===== config.mk =====
export PLATFORM = ihp-sg13g2
export DESIGN_NAME = bist_mem_target
export DESIGN_NICKNAME = d
export VERILOG_FILES = /design/src/rtl/bist_mem_target.sv
export SDC_FILE = /design/constraint.sdc
export NUM_CORES = 1
export LEC_CHECK = 0
export BUFFER_PORTS_ARGS = -buffer_cell sg13g2_buf_2
export CAP_MARGIN = 30
export CORE_ASPECT_RATIO = 2
export CORE_MARGIN = 35
export CORE_UTILIZATION = 45
export DETAILED_ROUTE_END_ITERATION = 16
export GPL_ROUTABILITY_DRIVEN = 1
export PLACE_DENSITY_LB_ADDON = 0.15
export SLEW_MARGIN = 20
export SYNTH_ARGS = -nofsm -noshare
export SYNTH_HDL_FRONTEND = slang
export SYNTH_SLANG_ARGS = --single-unit
export TNS_END_PERCENT = 5

===== constraint.sdc =====
create_clock -name clk -period 1.7 [get_ports clk]
set_clock_uncertainty 0.2 [all_clocks]
set_input_delay 0.17 -clock clk [delete_from_list [all_inputs] [get_ports clk]]
set_output_delay 0.17 -clock clk [all_outputs]
set_load 0.02 [all_outputs]

===== src/rtl/bist_mem_target.sv =====
// Single-port memory responder for the BIST control engine: req/ack access,
// fixed-latency pipelined reads, periodic refresh stalls and a stuck-at bit fault.
module bist_mem_target #(
  parameter int ADDR_W     = 4,
  parameter int DATA_W     = 8,
  parameter int RD_LAT     = 2,
  parameter int REF_PERIOD = 64
) (
  input  logic                      clk,
  input  logic                      rst,
  input  logic                      req,
  input  logic                      we,
  input  logic [ADDR_W-1:0]         addr,
  input  logic [DATA_W-1:0]         wdata,
  output logic                      ack,
  output logic                      busy,
  output logic                      rvalid,
  output logic [DATA_W-1:0]         rdata,
  input  logic                      fault_en,
  input  logic [ADDR_W-1:0]         fault_addr,
  input  logic [$clog2(DATA_W)-1:0] fault_bit,
  input  logic                      fault_val
);

  localparam int               DEPTH    = 1 << ADDR_W;
  localparam int               CNT_W    = (REF_PERIOD > 1) ? $clog2(REF_PERIOD) : 1;
  localparam bit               REF_ON   = (REF_PERIOD > 0);
  localparam logic [CNT_W-1:0] REF_LAST = CNT_W'((REF_PERIOD > 0) ? REF_PERIOD - 1 : 0);

  logic [DATA_W-1:0] mem_q [DEPTH];

  logic [CNT_W-1:0]              ref_cnt_q, ref_cnt_d;
  logic                          busy_q, busy_d;
  logic                          stall_tail_q, stall_tail_d;
  logic                          ack_q, ack_d;
  logic [RD_LAT-1:0]             vld_q, vld_d;
  logic [RD_LAT-1:0][DATA_W-1:0] dat_q, dat_d;

  logic              accept;
  logic              wr_en;
  logic              rd_en;
  logic              ref_trig;
  logic              fault_hit;
  logic [DATA_W-1:0] wr_word;
  logic [DATA_W-1:0] rd_word;

  always_comb begin
    accept    = req && !busy_q;
    // No array writes while reset is held, so a reset mid-access leaves contents intact.
    wr_en     = accept && we && !rst;
    rd_en     = accept && !we;
    fault_hit = fault_en && (addr == fault_addr);

    wr_word = wdata;
    rd_word = mem_q[addr];
    if (fault_hit) begin
      wr_word[fault_bit] = fault_val;
      rd_word[fault_bit] = fault_val;
    end
  end

  always_comb begin
    ref_trig     = REF_ON && (ref_cnt_q == REF_LAST);
    ref_cnt_d    = '0;
    busy_d       = 1'b0;
    stall_tail_d = 1'b0;
    if (REF_ON && !ref_trig) begin
      ref_cnt_d = ref_cnt_q + 1'b1;
    end
    // The stall covers the cycle after the trigger plus one more.
    if (ref_trig) begin
      busy_d       = 1'b1;
      stall_tail_d = 1'b1;
    end else if (stall_tail_q) begin
      busy_d = 1'b1;
    end
  end

  always_comb begin
    ack_d    = accept;
    vld_d[0] = rd_en;
    dat_d[0] = rd_en ? rd_word : dat_q[0];
    for (int i = 1; i < RD_LAT; i++) begin
      vld_d[i] = vld_q[i-1];
      dat_d[i] = vld_q[i-1] ? dat_q[i-1] : dat_q[i];
    end
  end

  always_ff @(posedge clk) begin
    if (wr_en) begin
      mem_q[addr] <= wr_word;
    end
  end

  always_ff @(posedge clk or posedge rst) begin
    if (rst) begin
      ref_cnt_q    <= '0;
      busy_q       <= 1'b0;
      stall_tail_q <= 1'b0;
      ack_q        <= 1'b0;
      vld_q        <= '0;
      dat_q        <= '0;
    end else begin
      ref_cnt_q    <= ref_cnt_d;
      busy_q       <= busy_d;
      stall_tail_q <= stall_tail_d;
      ack_q        <= ack_d;
      vld_q        <= vld_d;
      dat_q        <= dat_d;
    end
  end

  // Last pipeline stage is the output register; its data only moves on a valid, so rdata holds.
  assign ack    = ack_q;
  assign busy   = busy_q;
  assign rvalid = vld_q[RD_LAT-1];
  assign rdata  = dat_q[RD_LAT-1];

endmodule


# == Word level (Yosys, flattened, before mapping) ==
# Memories as Yosys holds them, arrays and structs flattened.
# Index checks and enable logic that the tools add are counted.
# totals
register_bits,27
ramBits,128
input_bits,25
output_inout_bits,11
wordCells,34
memories,1
# classes
addsub,1
n_lt_le_gt_ge,2
eq_ne,2
muxes,12
reduce_logical,9
# memory_table
name,words,width,rd,rd_clocked_by_memory_dff,wr,line,source
mem_q,16,8,1,0,1,30,logic [DATA_W-1:0] mem_q [DEPTH];
# ops
cell,count
$bwmux W8,2
$mux W8,2
$add A6 B1 Y6 const B,1
$eq A6 B6 Y1 const B,1
$logic_and A1 B1 Y1,6
$mux W1,6
$mux W6,1
$eq A4 B4 Y1,1
$lt A3 B4 Y1 const B,1
$demux W1 S3,1
$ge A3 B1 Y1 const B,1
$logic_not A1 Y1,3

# == Logic depth before layout (Yosys ltp) ==
# Gate-level depths: netlist of the first run.
# logic_depth
depth_word,6
depth_mapped,9
mapped_depth_nobuf,5

# == Worst setup path after synthesis of the first run ==
# No wires, ideal clock.
# synth_timing
path_kind,in2reg
startpoint,input addr[0]
endpoint,memory mem_q[3][3]
t_arrival_ps,1171
t_required_ps,1377
slack_ps,206
cell_stages,9
path_buffers,4
cell_sequence,buf_8 xor2_1 or4_1 buf_4 nor3_2 mux2_2 buf_8 buf_8 a21oi_1
# synth_between
elab_chain_len,3
# synth_lines
element,line,source
from (decl),13,"input logic [ADDR_W-1:0] addr,"
$eq A4 B4 Y1,52,fault_hit = fault_en && (addr == fault_addr);
$logic_and A1 B1 Y1,52,
$mux W8,56,if (fault_hit) begin
to (decl),30,
# Several ways; a longest one is shown, not always the timed one.

# == Worst setup path after layout of the first run ==
# layout_timing
startpoint,input we
endpoint,memory mem_q[9][1]
# layout_between
elab_chain_len,4
# layout_lines
element,line,source
from (decl),12,"input logic we,"
$logic_and A1 B1 Y1 (2 in a row),50,wr_en = accept && we && !rst;
$mux W1,90,if (wr_en) begin
$mux W1 (not written as such),91,mem_q[addr] <= wr_word;
# Every way passes these cells.

==> impl_summary.txt, run 1 <==
----------------------------------------------------
[CTS]
  Clock-pin slew on the worst setup and hold paths ... 30 ps
  TritonCTS clock tree ... done
  Total clock buffers created by CTS ... 49
  Clock latency reported for the late side of the worst-skew pair ... 370 ps
  CTS max path bufs ... 3
  Count of instances resized after the clock tree is built ... 0
  TritonCTS Sinks ... 155
  Root Buffer Master ... buf_8
  Number of levels the H-tree was split into ... 5

[Synthesis]
  Mean instance size in the synthesized netlist ... 20.5 sq um
  Post-Synthesis Cells ... 658
  Biggest area consumer among synthesized cells ... dfrbpq_1
  Share of the synthesized area in the top cell type ... 0.563
  Count of distinct cell types in the synthesized netlist ... 36
  Top cells by area, synth ... dfrbpq_1 56%, mux4_1 9.0%, nor2_1 4.6%, a21oi_1 4.1%, o21ai_1 3.7%
  Seq/Total Area, Yosys ... 0.563
  Most used flip-flop cell after synthesis ... dfrbpq_1
  Post-synthesis instance area ... 13,500 sq um
  Top-count cell post-synth ... dfrbpq_1
  Number of synthesized register bits ... 155
  Number of warnings issued by yosys ... 1
  Most frequent cells after synthesis ... 155 x dfrbpq_1, 86 x nor2_1, 61 x a21oi_1, 59 x nand2_1, 55 x o21ai_1

[Place]
  Global placement routability congestion ... 0.523
  Half-perimeter wire length of the detailed placement result ... 20.0 mm
  Placement-stage worst setup slack ... 0.474 ps
  IO buf count ... 35

[Die]
  Initial cell density of the core ... 0.457
  Floorplan die area ... 60,500 sq um
  Total core area ... 29,500 sq um
  Width of the die ... 192 microns
  # Taps ... 0
  Die Y-Extent ... 315 microns
  Number of core rows ... 64
  Ports ... 36

[Hold path]
  Hold Path Sink ... mem_q[11][0]
  Class of the tightest hold or removal check ... input port to flip-flop
  Start point of the worst hold path ... wdata[0]
  Worst Hold Depth ... 4

[Final layout]
  Fill cell total of the finished layout ... 1,558
  Final core utilization ... 0.561
  Number of nets in the layout ... 940
  Fraction of final layout cells with drive strength greater than 1 ... 0.179
  Count of inserted antenna diode cells ... 0
  Synth-to-layout area growth ... 22.8%

[Global route]
  Pin count of the biggest net entering global routing ... 17
  Global Route Usage Sum ... 0.0567
  Via count of the first global-routing pass ... 5,617
  Number of antenna violations at the first check in global routing ... 0
  First-pass GRT wire length ... 39.0 mm
  Total global routing overflow ... 0

[STA]
  Final worst path period need ... 1600 ps
  Post-layout worst setup margin ... 102 ps
  Unrepaired setup endpoints after global routing ... false
  Slew @ Worst Pin ... 281 ps
  Relative slew slack ... 0.888
  Worst hold slack across all endpoints ... 36.7 ps
  Number of pins exceeding their max-slew limit in the final report ... 0
  Number of endpoints with negative hold slack in the final report ... 0
  Highest attainable clock frequency ... 0.626 GHz
  Number of endpoints failing setup at the final stage ... 0
  Max-fanout violation count ... 1
  Part of the cycle the worst path needs ... 0.940

[Routing]
  Post-DR wirelength/cell ... 27.6 microns
  Metal3 routed WL ... 9.87 mm
  Metal2 routed wirelength after detailed routing ... 14.9 mm
  DR vias ... 5,433
  Number of optimization iterations in the first detailed-route pass ... 4
  Post-detailed-route DRC marker count ... 0
  Routed wire length on Metal4 ... 585 microns
  Average via count per standard cell ... 5.92
  ANT nets after route ... 0
  Aggregate routed wire length ... 25.4 mm
  Number of DRC markers in iteration 0 ... 261

[Critical path]
  Stage delay of the slowest cell on the critical path ... 350 ps
  Worst r2r dst ... dat_q[0]
  Crit-path slowest cell ... dlygate4sd3_1
  Data required time at the worst endpoint ... 1740 ps
  Category of the worst setup path launch point ... input port
  Crit path capture type ... flip-flop
  Startpoint of the worst-slack reg-to-reg timing path ... mem_q[15][0]
  Critical path data arrival time ... 1640 ps
  Internal reg-to-reg setup slack ... 140 ps
  Type of the worst setup path ... input port to flip-flop
  Maximum fanout along the worst path ... 8
  Cell chain of the critical path ... dlygate4sd3_1 > buf_2 > nor2b_1 > nand4_1 > buf_1 > nor2_2 > buf_4 > nor2_1 > a21oi_1
  Cell depth of the worst flop-to-flop path ... 7

[Run status]
  Failing checks ... max-fanout violations
  Status ... complete, but fails checks

[Power and ir drop]
  Lkg Pwr ... 923 nW
  VDD IR-drop max ... 11.9 mV
  Cell area power density ... 657 nW/um^2

[Job]
  Max-capacitance violation count ... 0

----------------------------------------------------
==> report_power, final <==
group / internal [W] / switching [W] / total, W
clock network: 0.00280 / 0.00123 / 0.00402
registers: 0.00572 / 0.000209 / 0.00593
logic: 0.000465 / 0.000465 / 0.000929
total: 0.00898 / 0.00190 / 0.0109
==> metal layers <==
metal | part of all wire | GRT usage | up-vias
Metal1 | - | - | 2841
Metal4 | 0.023 | 0.00101 | 2
Metal2 | 0.59 | 0.156 | 2518
Metal5 | 0.0015 | 0 | -
Metal3 | 0.39 | 0.0781 | 72
==> worst max-delay path by stage <==
stage                     startpoint      endpoint  slack (ps)  cells after the start
after global routing              we  mem_q[13][7]          40                      9
after floorplan              addr[0]   mem_q[3][3]         210                      9
after detailed placement     addr[1]   mem_q[0][6]         0.5                      8
after global placement       addr[1]   mem_q[1][6]          -5                      8
after CTS                         we  mem_q[15][5]          70                      9
final                             we   mem_q[9][1]         100                      9
==> per-stage QoR <==
| stage | TNS [ps] | total power (W) | cell area (sq um) | cells |
|---|---|---|---|---|
| after floorplan | 0 | 0.00659 | 14400 | 785 |
| after global placement | -12.9 | 0.00684 | 14900 | 853 |
| after detailed placement | 0 | 0.00688 | 14900 | 853 |
| after CTS | 0 | 0.0109 | 16500 | 916 |
| after global routing | 0 | 0.0112 | 16600 | 918 |
| final | 0 | 0.0109 | 16600 | 918 |
==> worst max-delay path, delay by kind of cell <==
| kind | cells | cell delay [ps] |
|---|---|---|
| buffers and inverters | 4 | 760 |
| AO/OA/AOI/OAI | 1 | 70 |
| AND/OR/NAND/NOR | 4 | 650 |
==> layout make-up <==
| cell class | count | area [sq um] | share of cell area |
|---|---|---|---|
| sequential | 155 | 7590 | 0.459 |
| multi-input combinational | 421 | 5000 | 0.302 |
| clock buffer | 49 | 1500 | 0.0909 |
| timing repair buffer | 143 | 1410 | 0.0852 |
| tie | 128 | 929 | 0.0561 |
| inverter | 17 | 92.5 | 0.00559 |
| clock inverter | 5 | 27.2 | 0.00164 |
==> what timing repair did <==
item,CTS,global route
hold buffers,9,0
endpoints found under the hold margin,13,0
setup buffers,0,2
setup endpoints to repair,0,11
==> sequential cells by signal, indices dropped and copies added, names as in the netlist <==
| signal | cells |
|---|---|
| ack | 1 |
| busy | 1 |
| dat_q | 8 |
| mem_q | 128 |
| rdata | 8 |
| ref_cnt_q | 6 |
| stall_tail_q | 1 |
| vld_q | 2 |
==> cell families after synthesis <==
kind of cell    after synthesis  synth area share
mux                          47             0.111
compound gates              160             0.119
other cells                   1          0.000539
xor+xnor                     13            0.0140
simple gates                201             0.127
buf+inv                      81            0.0652
flops                       155             0.563
==> layout by cell type (no fill, tap or decap), drive strengths merged, types with 15 or more instances in the layout <==
cell type  count
o21ai         55
a21oi         83
buf          183
mux4          32
mux2          15
a22oi         22
nor2          92
tiehi        128
inv           22
nand2         63
dfrbpq       155
(Power assumes the default switching activity.)
==> run 2: changes to the inputs <==
- CAP_MARGIN: 30 -> unset
- CORE_MARGIN: 35 -> 18
- REMOVE_ABC_BUFFERS: unset -> 1
==> run 2 against run 1 <==
The flow still finishes with violations (max-fanout violations). Wire length fell by 0.54%. Via count is 0.59% higher. Cell count increased by 0.44%. Sequential share of layout area fell by 0.080 points. Critical endpoint is now dat_q[0]. Largest power group unchanged.
==> impl_summary.txt, run 2 (synthesis gave the netlist of run 1 again) <==
----------------------------------------------------
[STA]
  Max-fanout violation count ... 1 (unchanged)
  Number of pins exceeding their max-slew limit in the final report ... 0 (unchanged)
  Unrepaired setup endpoints after global routing ... false (unchanged)
  Relative slew slack ... 0.866 (was 0.888)
  Slew @ Worst Pin ... 336 ps (was 281 ps)
  Final sum of negative setup slack ... 0 ps (unchanged)
  Highest attainable clock frequency ... 0.615 GHz (was 0.626 GHz)
  Number of endpoints with negative hold slack in the final report ... 0 (unchanged)
  Part of the cycle the worst path needs ... 0.956 (was 0.940)
  Final worst path period need ... 1630 ps (was 1600 ps)
  Number of endpoints failing setup at the final stage ... 0 (unchanged)

[Power and ir drop]
  Lkg Pwr ... 919 nW (was 923 nW)
  Proportion of power drawn by combinational gates ... 0.086 (was 0.085)
  VDD IR-drop max ... 12.3 mV (was 11.9 mV)
  Net Sw Frac ... 0.176 (was 0.175)
  Clock power share ... 0.370 (about the same)
  Switching power total ... 0.00191 W (was 0.00190 W)
  Cell Int Power ... 0.00897 W (was 0.00898 W)
  Cell area power density ... 657 nW/um^2 (about the same)
  Power share of the sequential group ... 0.544 (was 0.545)

[Critical path]
  Maximum fanout along the worst path ... 7 (was 8)
  Family with the most delay on the worst path ... buffers and inverters (unchanged)
  Internal reg-to-reg setup slack ... 130 ps (was 140 ps)
  Crit-path slowest cell ... dlygate4sd3_1 (unchanged)
  Type of the worst setup path ... input port to flip-flop (unchanged)
  Cell depth of the worst flop-to-flop path ... 6 (was 7)
  Critical path data arrival time ... 1680 ps (was 1640 ps)
  Cell chain of the critical path ... buf_2 > buf_1 > buf_2 > mux4_1 > a22oi_1 > a22oi_1 > nor3_1 > a21oi_1 > dlygate4sd3_1 (was dlygate4sd3_1 > buf_2 > nor2b_1 > nand4_1 > buf_1 > nor2_2 > buf_4 > nor2_1 > a21oi_1)
  Startpoint of the worst-slack reg-to-reg timing path ... mem_q[15][0] (unchanged)
  Stage delay of the slowest cell on the critical path ... 380 ps (was 350 ps)
  Category of the worst setup path launch point ... input port (unchanged)
  Crit path capture type ... flip-flop (unchanged)
  Count of buffer and inverter cells on the critical path ... 4 (unchanged)
  Data required time at the worst endpoint ... 1750 ps (was 1740 ps)
  Worst r2r dst ... dat_q[0] (unchanged)

[Final layout]
  Number of nets in the layout ... 944 (was 940)
  Final core utilization ... 0.562 (was 0.561)
  Synth-to-layout area growth ... 23.0% (was 22.8%)
  Number of flip-flops in the largest register ... 128 (unchanged)
  Register name with the most flops ... mem_q (unchanged)
  Fill cell total of the finished layout ... 1,556 (was 1,558)
  Most frequent standard cell in the layout excluding fill and tap cells ... dfrbpq_1 (unchanged)
  Fraction of final layout cells with drive strength greater than 1 ... 0.182 (was 0.179)
  Highest-count cells in the layout ignoring fill and taps ... 155 x dfrbpq_1, 128 x tiehi, 86 x nor2_1, 63 x buf_1, 61 x a21oi_1 (was 155 x dfrbpq_1, 128 x tiehi, 86 x nor2_1, 62 x buf_1, 61 x a21oi_1)
  Count of inserted antenna diode cells ... 0 (unchanged)

[CTS]
  Clock latency reported for the late side of the worst-skew pair ... 370 ps (about the same)
  Total clock buffers created by CTS ... 49 (unchanged)
  Clock-pin slew on the worst setup and hold paths ... 30 ps (about the same)
  Root Buffer Master ... buf_8 (unchanged)
  TritonCTS Sinks ... 155 (unchanged)
  Number of levels the H-tree was split into ... 5 (unchanged)
  TritonCTS clock tree ... done (unchanged)
  CTS max path bufs ... 3 (unchanged)

[Hold path]
  Start point of the worst hold path ... addr[3] (was wdata[0])
  Hold Path Sink ... mem_q[14][1] (was mem_q[11][0])
  Class of the tightest hold or removal check ... input port to flip-flop (unchanged)
  Worst Hold Depth ... 4 (unchanged)

[Global route]
  Number of antenna violations at the first check in global routing ... 0 (unchanged)
  Via count of the first global-routing pass ... 5,568 (was 5,617)
  Pin count of the biggest net entering global routing ... 17 (unchanged)
  Global Route Usage Sum ... 0.0796 (was 0.0567)
  Total global routing overflow ... 0 (unchanged)
  First-pass GRT wire length ... 39.1 mm (was 39.0 mm)

[Die]
  Initial cell density of the core ... 0.457 (unchanged)
  Number of core rows ... 64 (unchanged)
  Floorplan die area ... 44,500 sq um (was 60,500 sq um)
  Total core area ... 29,500 sq um (unchanged)
  Width of the die ... 158 microns (was 192 microns)
  Ports ... 36 (unchanged)
  # Taps ... 0 (unchanged)
  Die Y-Extent ... 281 microns (was 315 microns)

[Routing]
  Average via count per standard cell ... 5.93 (was 5.92)
  Aggregate routed wire length ... 25.2 mm (was 25.4 mm)
  Number of DRC markers in iteration 0 ... 255 (was 261)
  ANT nets after route ... 0 (unchanged)
  Post-DR wirelength/cell ... 27.4 microns (was 27.6 microns)
  Post-detailed-route DRC marker count ... 0 (unchanged)
  DR vias ... 5,465 (was 5,433)
  Number of optimization iterations in the first detailed-route pass ... 4 (unchanged)

[Run status]
  Status ... complete, but fails checks (unchanged)
  Failing checks ... max-fanout violations (unchanged)

[Place]
  Global placement routability congestion ... 0.473 (was 0.523)
  Half-perimeter wire length of the detailed placement result ... 19.8 mm (was 20.0 mm)
  IO buf count ... 35 (unchanged)

[Job]
  Max-capacitance violation count ... 0 (unchanged)

----------------------------------------------------
==> run 2: per-layer routing <==
metal / track usage / wire length, microns / vias to the layer above
Metal3: 0.104 / 9270 / 120
Metal2: 0.226 / 15300 / 2491
Metal4: 0.000801 / 631 / 3
Metal5: 0 / 15 / -
Metal1: - / - / 2851
==> run 2: worst max-delay path by stage <==
stage / depth (start not counted) / from / slack [ps] / end
final: 9 / addr[0] / 70 / dat_q[0]
after global routing: 9 / addr[0] / 4 / dat_q[0]
after detailed placement: 8 / addr[2] / 1 / mem_q[12][4]
after CTS: 9 / addr[0] / 80 / dat_q[0]
after global placement: 8 / addr[0] / 20 / dat_q[4]
after floorplan: 5 / fault_addr[1] / 100 / mem_q[9][5]
==> run 2: repair_timing <==
action,in CTS,in global routing
hold endpoints to repair,16,0
gates resized for setup,0,3
setup buffers,0,3
setup endpoints to repair,0,12
hold buffers,10,0
==> run 2: metrics by stage <==
step / cell area (sq um) / worst slack, ps / hold WS, ps / power, W / std cells
6_report: 16600 / 74.9 / 15.8 / 0.0109 / 922
3_5_place_dp: 14900 / 1.48 / 75.6 / 0.00687 / 855
5_1_grt: 16600 / 4.19 / 5.44 / 0.0112 / 922
3_3_place_gp: 14900 / 18.7 / 69.6 / 0.00682 / 855
4_1_cts: 16500 / 83.7 / 1.76 / 0.0109 / 919
2_1_floorplan: 13600 / 101 / 59.0 / 0.00649 / 721
==> run 2: worst reg2reg max path, stage by stage, from the launching register on <==
cell	delay, ps
dfrbpq_1	180
mux4_1	210
a22oi_1	180
a22oi_1	130
nor3_1	130
a21oi_1	50
dlygate4sd3_1	380
==> run 2: cell type report <==
cell class | count | area, sq um | share of cell area
flip-flops and latches | 155 | 7590 | 0.458
tie cells | 128 | 929 | 0.0560
multi-input cells | 421 | 5010 | 0.302
clock buffers | 49 | 1500 | 0.0907
clock inverters | 5 | 27.2 | 0.00164
inverters | 17 | 92.5 | 0.00558
repair buffers | 147 | 1430 | 0.0863
==> run 2: power by group through the flow <==
stage | Clock, W | Sequential, W | Combinational, W
2_1_floorplan | 0 | 0.00591 | 0.000579
3_3_place_gp | 0 | 0.00594 | 0.000882
3_5_place_dp | 0 | 0.00596 | 0.000909
4_1_cts | 0.00409 | 0.00593 | 0.000931
5_1_grt | 0.00424 | 0.00597 | 0.00104
6_report | 0.00403 | 0.00592 | 0.000934
==> run 3: changes to the inputs <==
==> constraint.sdc (replaced) <==
create_clock -name clk -period 1.7 [get_ports clk]
set_clock_uncertainty 0.2 [all_clocks]
set_input_delay 0.34 -clock clk [delete_from_list [all_inputs] [get_ports clk]]
set_output_delay 0.34 -clock clk [all_outputs]
set_load 0.02 [all_outputs]
==> run 3 against run 2 <==
The flow still finishes with violations (max-fanout violations). Core utilization increased by 1.5 points. Worst hold slack gained 63 ps. Non-clock buffer count up 28. Power rose by 0.51%. Flip-flop and latch count did not move. Sequential power is essentially flat. Count of clock-buffer cells in the layout unchanged. Global-route usage rose by 0.28 points. Worst setup slack got worse by 43 ps. Register-to-register slack better by 150 ps. Cell count is 3.0% higher. Die area unchanged. Critical endpoint is now mem_q[2][2].
==> impl_summary.txt, run 3 (synthesis gave the netlist of run 1 again) <==
----------------------------------------------------
[CTS]
  TritonCTS clock tree ... done (unchanged)
  CTS max path bufs ... 3 (unchanged)
  Root Buffer Master ... buf_8 (unchanged)
  Clock latency reported for the late side of the worst-skew pair ... 370 ps (about the same)
  Total clock buffers created by CTS ... 49 (unchanged)
  TritonCTS Sinks ... 155 (unchanged)
  Number of levels the H-tree was split into ... 5 (unchanged)
  Clock-pin slew on the worst setup and hold paths ... 20 ps (was 30 ps)

[Run status]
  Failing checks ... max-fanout violations (unchanged)
  Status ... complete, but fails checks (unchanged)

[Place]
  Global placement routability congestion ... 0.506 (was 0.473)
  Half-perimeter wire length of the detailed placement result ... 20.7 mm (was 19.8 mm)
  Placement-stage worst setup slack ... -201 ps (was 1.48 ps)
  IO buf count ... 35 (unchanged)

[Critical path]
  Start point of the critical path ... req (was addr[0])
  Data required time at the worst endpoint ... 1740 ps (was 1750 ps)
  Category of the worst setup path launch point ... input port (unchanged)
  Critical path data arrival time ... 1710 ps (was 1680 ps)
  Cell chain of the critical path ... dlygate4sd3_1 > buf_2 > nor2b_2 > nand3_1 > buf_1 > buf_1 > nand3b_1 > buf_1 > buf_2 > o21ai_1 (was buf_2 > buf_1 > buf_2 > mux4_1 > a22oi_1 > a22oi_1 > nor3_1 > a21oi_1 > dlygate4sd3_1)
  Cell depth of the worst flop-to-flop path ... 8 (was 6)
  Internal reg-to-reg setup slack ... 280 ps (was 130 ps)
  Startpoint of the worst-slack reg-to-reg timing path ... busy (was mem_q[15][0])
  Stage delay of the slowest cell on the critical path ... 350 ps (was 380 ps)
  Type of the worst setup path ... input port to flip-flop (unchanged)
  Maximum fanout along the worst path ... 8 (was 7)
  Crit-path most repeated cell ... buf_1
  Worst r2r dst ... mem_q[2][2] (was dat_q[0])
  Count of buffer and inverter cells on the critical path ... 6 (was 4)
  Crit-path slowest cell ... dlygate4sd3_1 (unchanged)
  Crit path capture type ... flip-flop (unchanged)
  Family with the most delay on the worst path ... buffers and inverters (unchanged)

[Die]
  Initial cell density of the core ... 0.457 (unchanged)
  Width of the die ... 158 microns (unchanged)
  Ports ... 36 (unchanged)
  Total core area ... 29,500 sq um (unchanged)
  # Taps ... 0 (unchanged)
  Die Y-Extent ... 281 microns (unchanged)
  Number of core rows ... 64 (unchanged)
  Floorplan die area ... 44,500 sq um (unchanged)

[Routing]
  Aggregate routed wire length ... 26.2 mm (was 25.2 mm)
  Number of DRC markers in iteration 0 ... 274 (was 255)
  Number of optimization iterations in the first detailed-route pass ... 4 (unchanged)
  Post-detailed-route DRC marker count ... 0 (unchanged)
  Post-DR wirelength/cell ... 27.6 microns (was 27.4 microns)
  Average via count per standard cell ... 6.01 (was 5.93)
  DR vias ... 5,711 (was 5,465)
  ANT nets after route ... 0 (unchanged)

[STA]
  Worst hold slack across all endpoints ... 79.2 ps (was 15.8 ps)
  Unrepaired setup endpoints after global routing ... true (was false)
  Number of endpoints failing setup at the final stage ... 0 (unchanged)
  Post-layout worst setup margin ... 32.4 ps (was 74.9 ps)
  Final sum of negative setup slack ... 0 ps (unchanged)
  Slew @ Worst Pin ... 318 ps (was 336 ps)
  Final worst path period need ... 1670 ps (was 1630 ps)
  Relative slew slack ... 0.873 (was 0.866)
  Number of endpoints with negative hold slack in the final report ... 0 (unchanged)
  Highest attainable clock frequency ... 0.600 GHz (was 0.615 GHz)
  Number of pins exceeding their max-slew limit in the final report ... 0 (unchanged)
  Part of the cycle the worst path needs ... 0.981 (was 0.956)
  Max-fanout violation count ... 1 (unchanged)

[Final layout]
  Seq. cell area ... 7590 sq um (unchanged)
  Synth-to-layout area growth ... 26.3% (was 23.0%)
  Highest-count cells in the layout ignoring fill and taps ... 155 x dfrbpq_1, 128 x tiehi, 86 x nor2_1, 71 x buf_2, 63 x buf_1 (was 155 x dfrbpq_1, 128 x tiehi, 86 x nor2_1, 63 x buf_1, 61 x a21oi_1)
  Area of the multi-input gates ... 5000 sq um (was 5010 sq um)
  Number of nets in the layout ... 972 (was 944)
  Final core utilization ... 0.577 (was 0.562)
  Most frequent standard cell in the layout excluding fill and tap cells ... dfrbpq_1 (unchanged)
  Register name with the most flops ... mem_q (unchanged)
  Count of inserted antenna diode cells ... 0 (unchanged)
  Fill cell total of the finished layout ... 1,535 (was 1,556)
  Number of flip-flops in the largest register ... 128 (unchanged)
  Fraction of final layout cells with drive strength greater than 1 ... 0.214 (was 0.182)

[Power and ir drop]
  VDD IR-drop max ... 11.9 mV (was 12.3 mV)
  Power consumption ... 0.0109 W (about the same)
  Lkg Pwr ... 899 nW (was 919 nW)
  Cell area power density ... 643 nW/um^2 (was 657 nW/um^2)

[Global route]
  Via count of the first global-routing pass ... 5,801 (was 5,568)
  Pin count of the biggest net entering global routing ... 17 (unchanged)
  Number of antenna violations at the first check in global routing ... 0 (unchanged)
  First-pass GRT wire length ... 40.4 mm (was 39.1 mm)
  Total global routing overflow ... 0 (unchanged)
  Global Route Usage Sum ... 0.0824 (was 0.0796)

[Hold path]
  Hold Path Sink ... dat_q[0] (was mem_q[14][1])
  Worst Hold Depth ... 3 (was 4)
  Start point of the worst hold path ... we (was addr[3])
  Class of the tightest hold or removal check ... input port to flip-flop (unchanged)

[Job]
  Max-capacitance violation count ... 0 (unchanged)

----------------------------------------------------
[run 3: timing repair]
action / 4_1_cts / 5_1_grt
hold buffers: 1 / 0
setup endpoints to repair: 0 / 18
hold endpoints to repair: 1 / 0
setup buffers: 0 / 5
resized for setup: 0 / 5
[run 3: power by group]
part | internal, W | switching [W]
clock network | 0.00280 | 0.00124
registers | 0.00572 | 0.000214
logic | 0.000487 | 0.000486
[run 3: worst min-delay path, cell delays in order]
cell      delay, ps
buf_2            60
nand2b_1        130
a21oi_1          80
[run 3: layer usage]
layer / wire (microns) / GRT usage / vias up
Metal5: 4 / 0 / -
Metal4: 1460 / 0.00801 / 2
Metal3: 9440 / 0.106 / 141
Metal2: 15300 / 0.229 / 2658
Metal1: - / - / 2910
[run 3: how the worst max path moves through the flow]
stage,end,cells past startpoint,slack [ps]
6_report,mem_q[2][2],10,30
5_1_grt,mem_q[6][1],9,-40
4_1_cts,mem_q[6][1],9,40
3_5_place_dp,mem_q[14][1],7,-200
3_3_place_gp,mem_q[14][1],7,-180
2_1_floorplan,mem_q[9][5],5,-70
[run 3: through the flow]
| stage | std cells | cell area [sq um] |
|---|---|---|
| after floorplan | 721 | 13600 |
| after global placement | 890 | 15400 |
| after detailed placement | 890 | 15400 |
| after CTS | 945 | 17000 |
| after global routing | 950 | 17000 |
| final | 950 | 17000 |
[run 3: final cells by class]
| class | count | area share |
|---|---|---|
| clock inverters | 5 | 0.00160 |
| clock buffers | 49 | 0.0883 |
| tie cells | 128 | 0.0546 |
| flip-flops and latches | 155 | 0.446 |
| multi-input cells | 421 | 0.294 |
| repair buffers | 175 | 0.111 |
| inverters | 17 | 0.00543 |
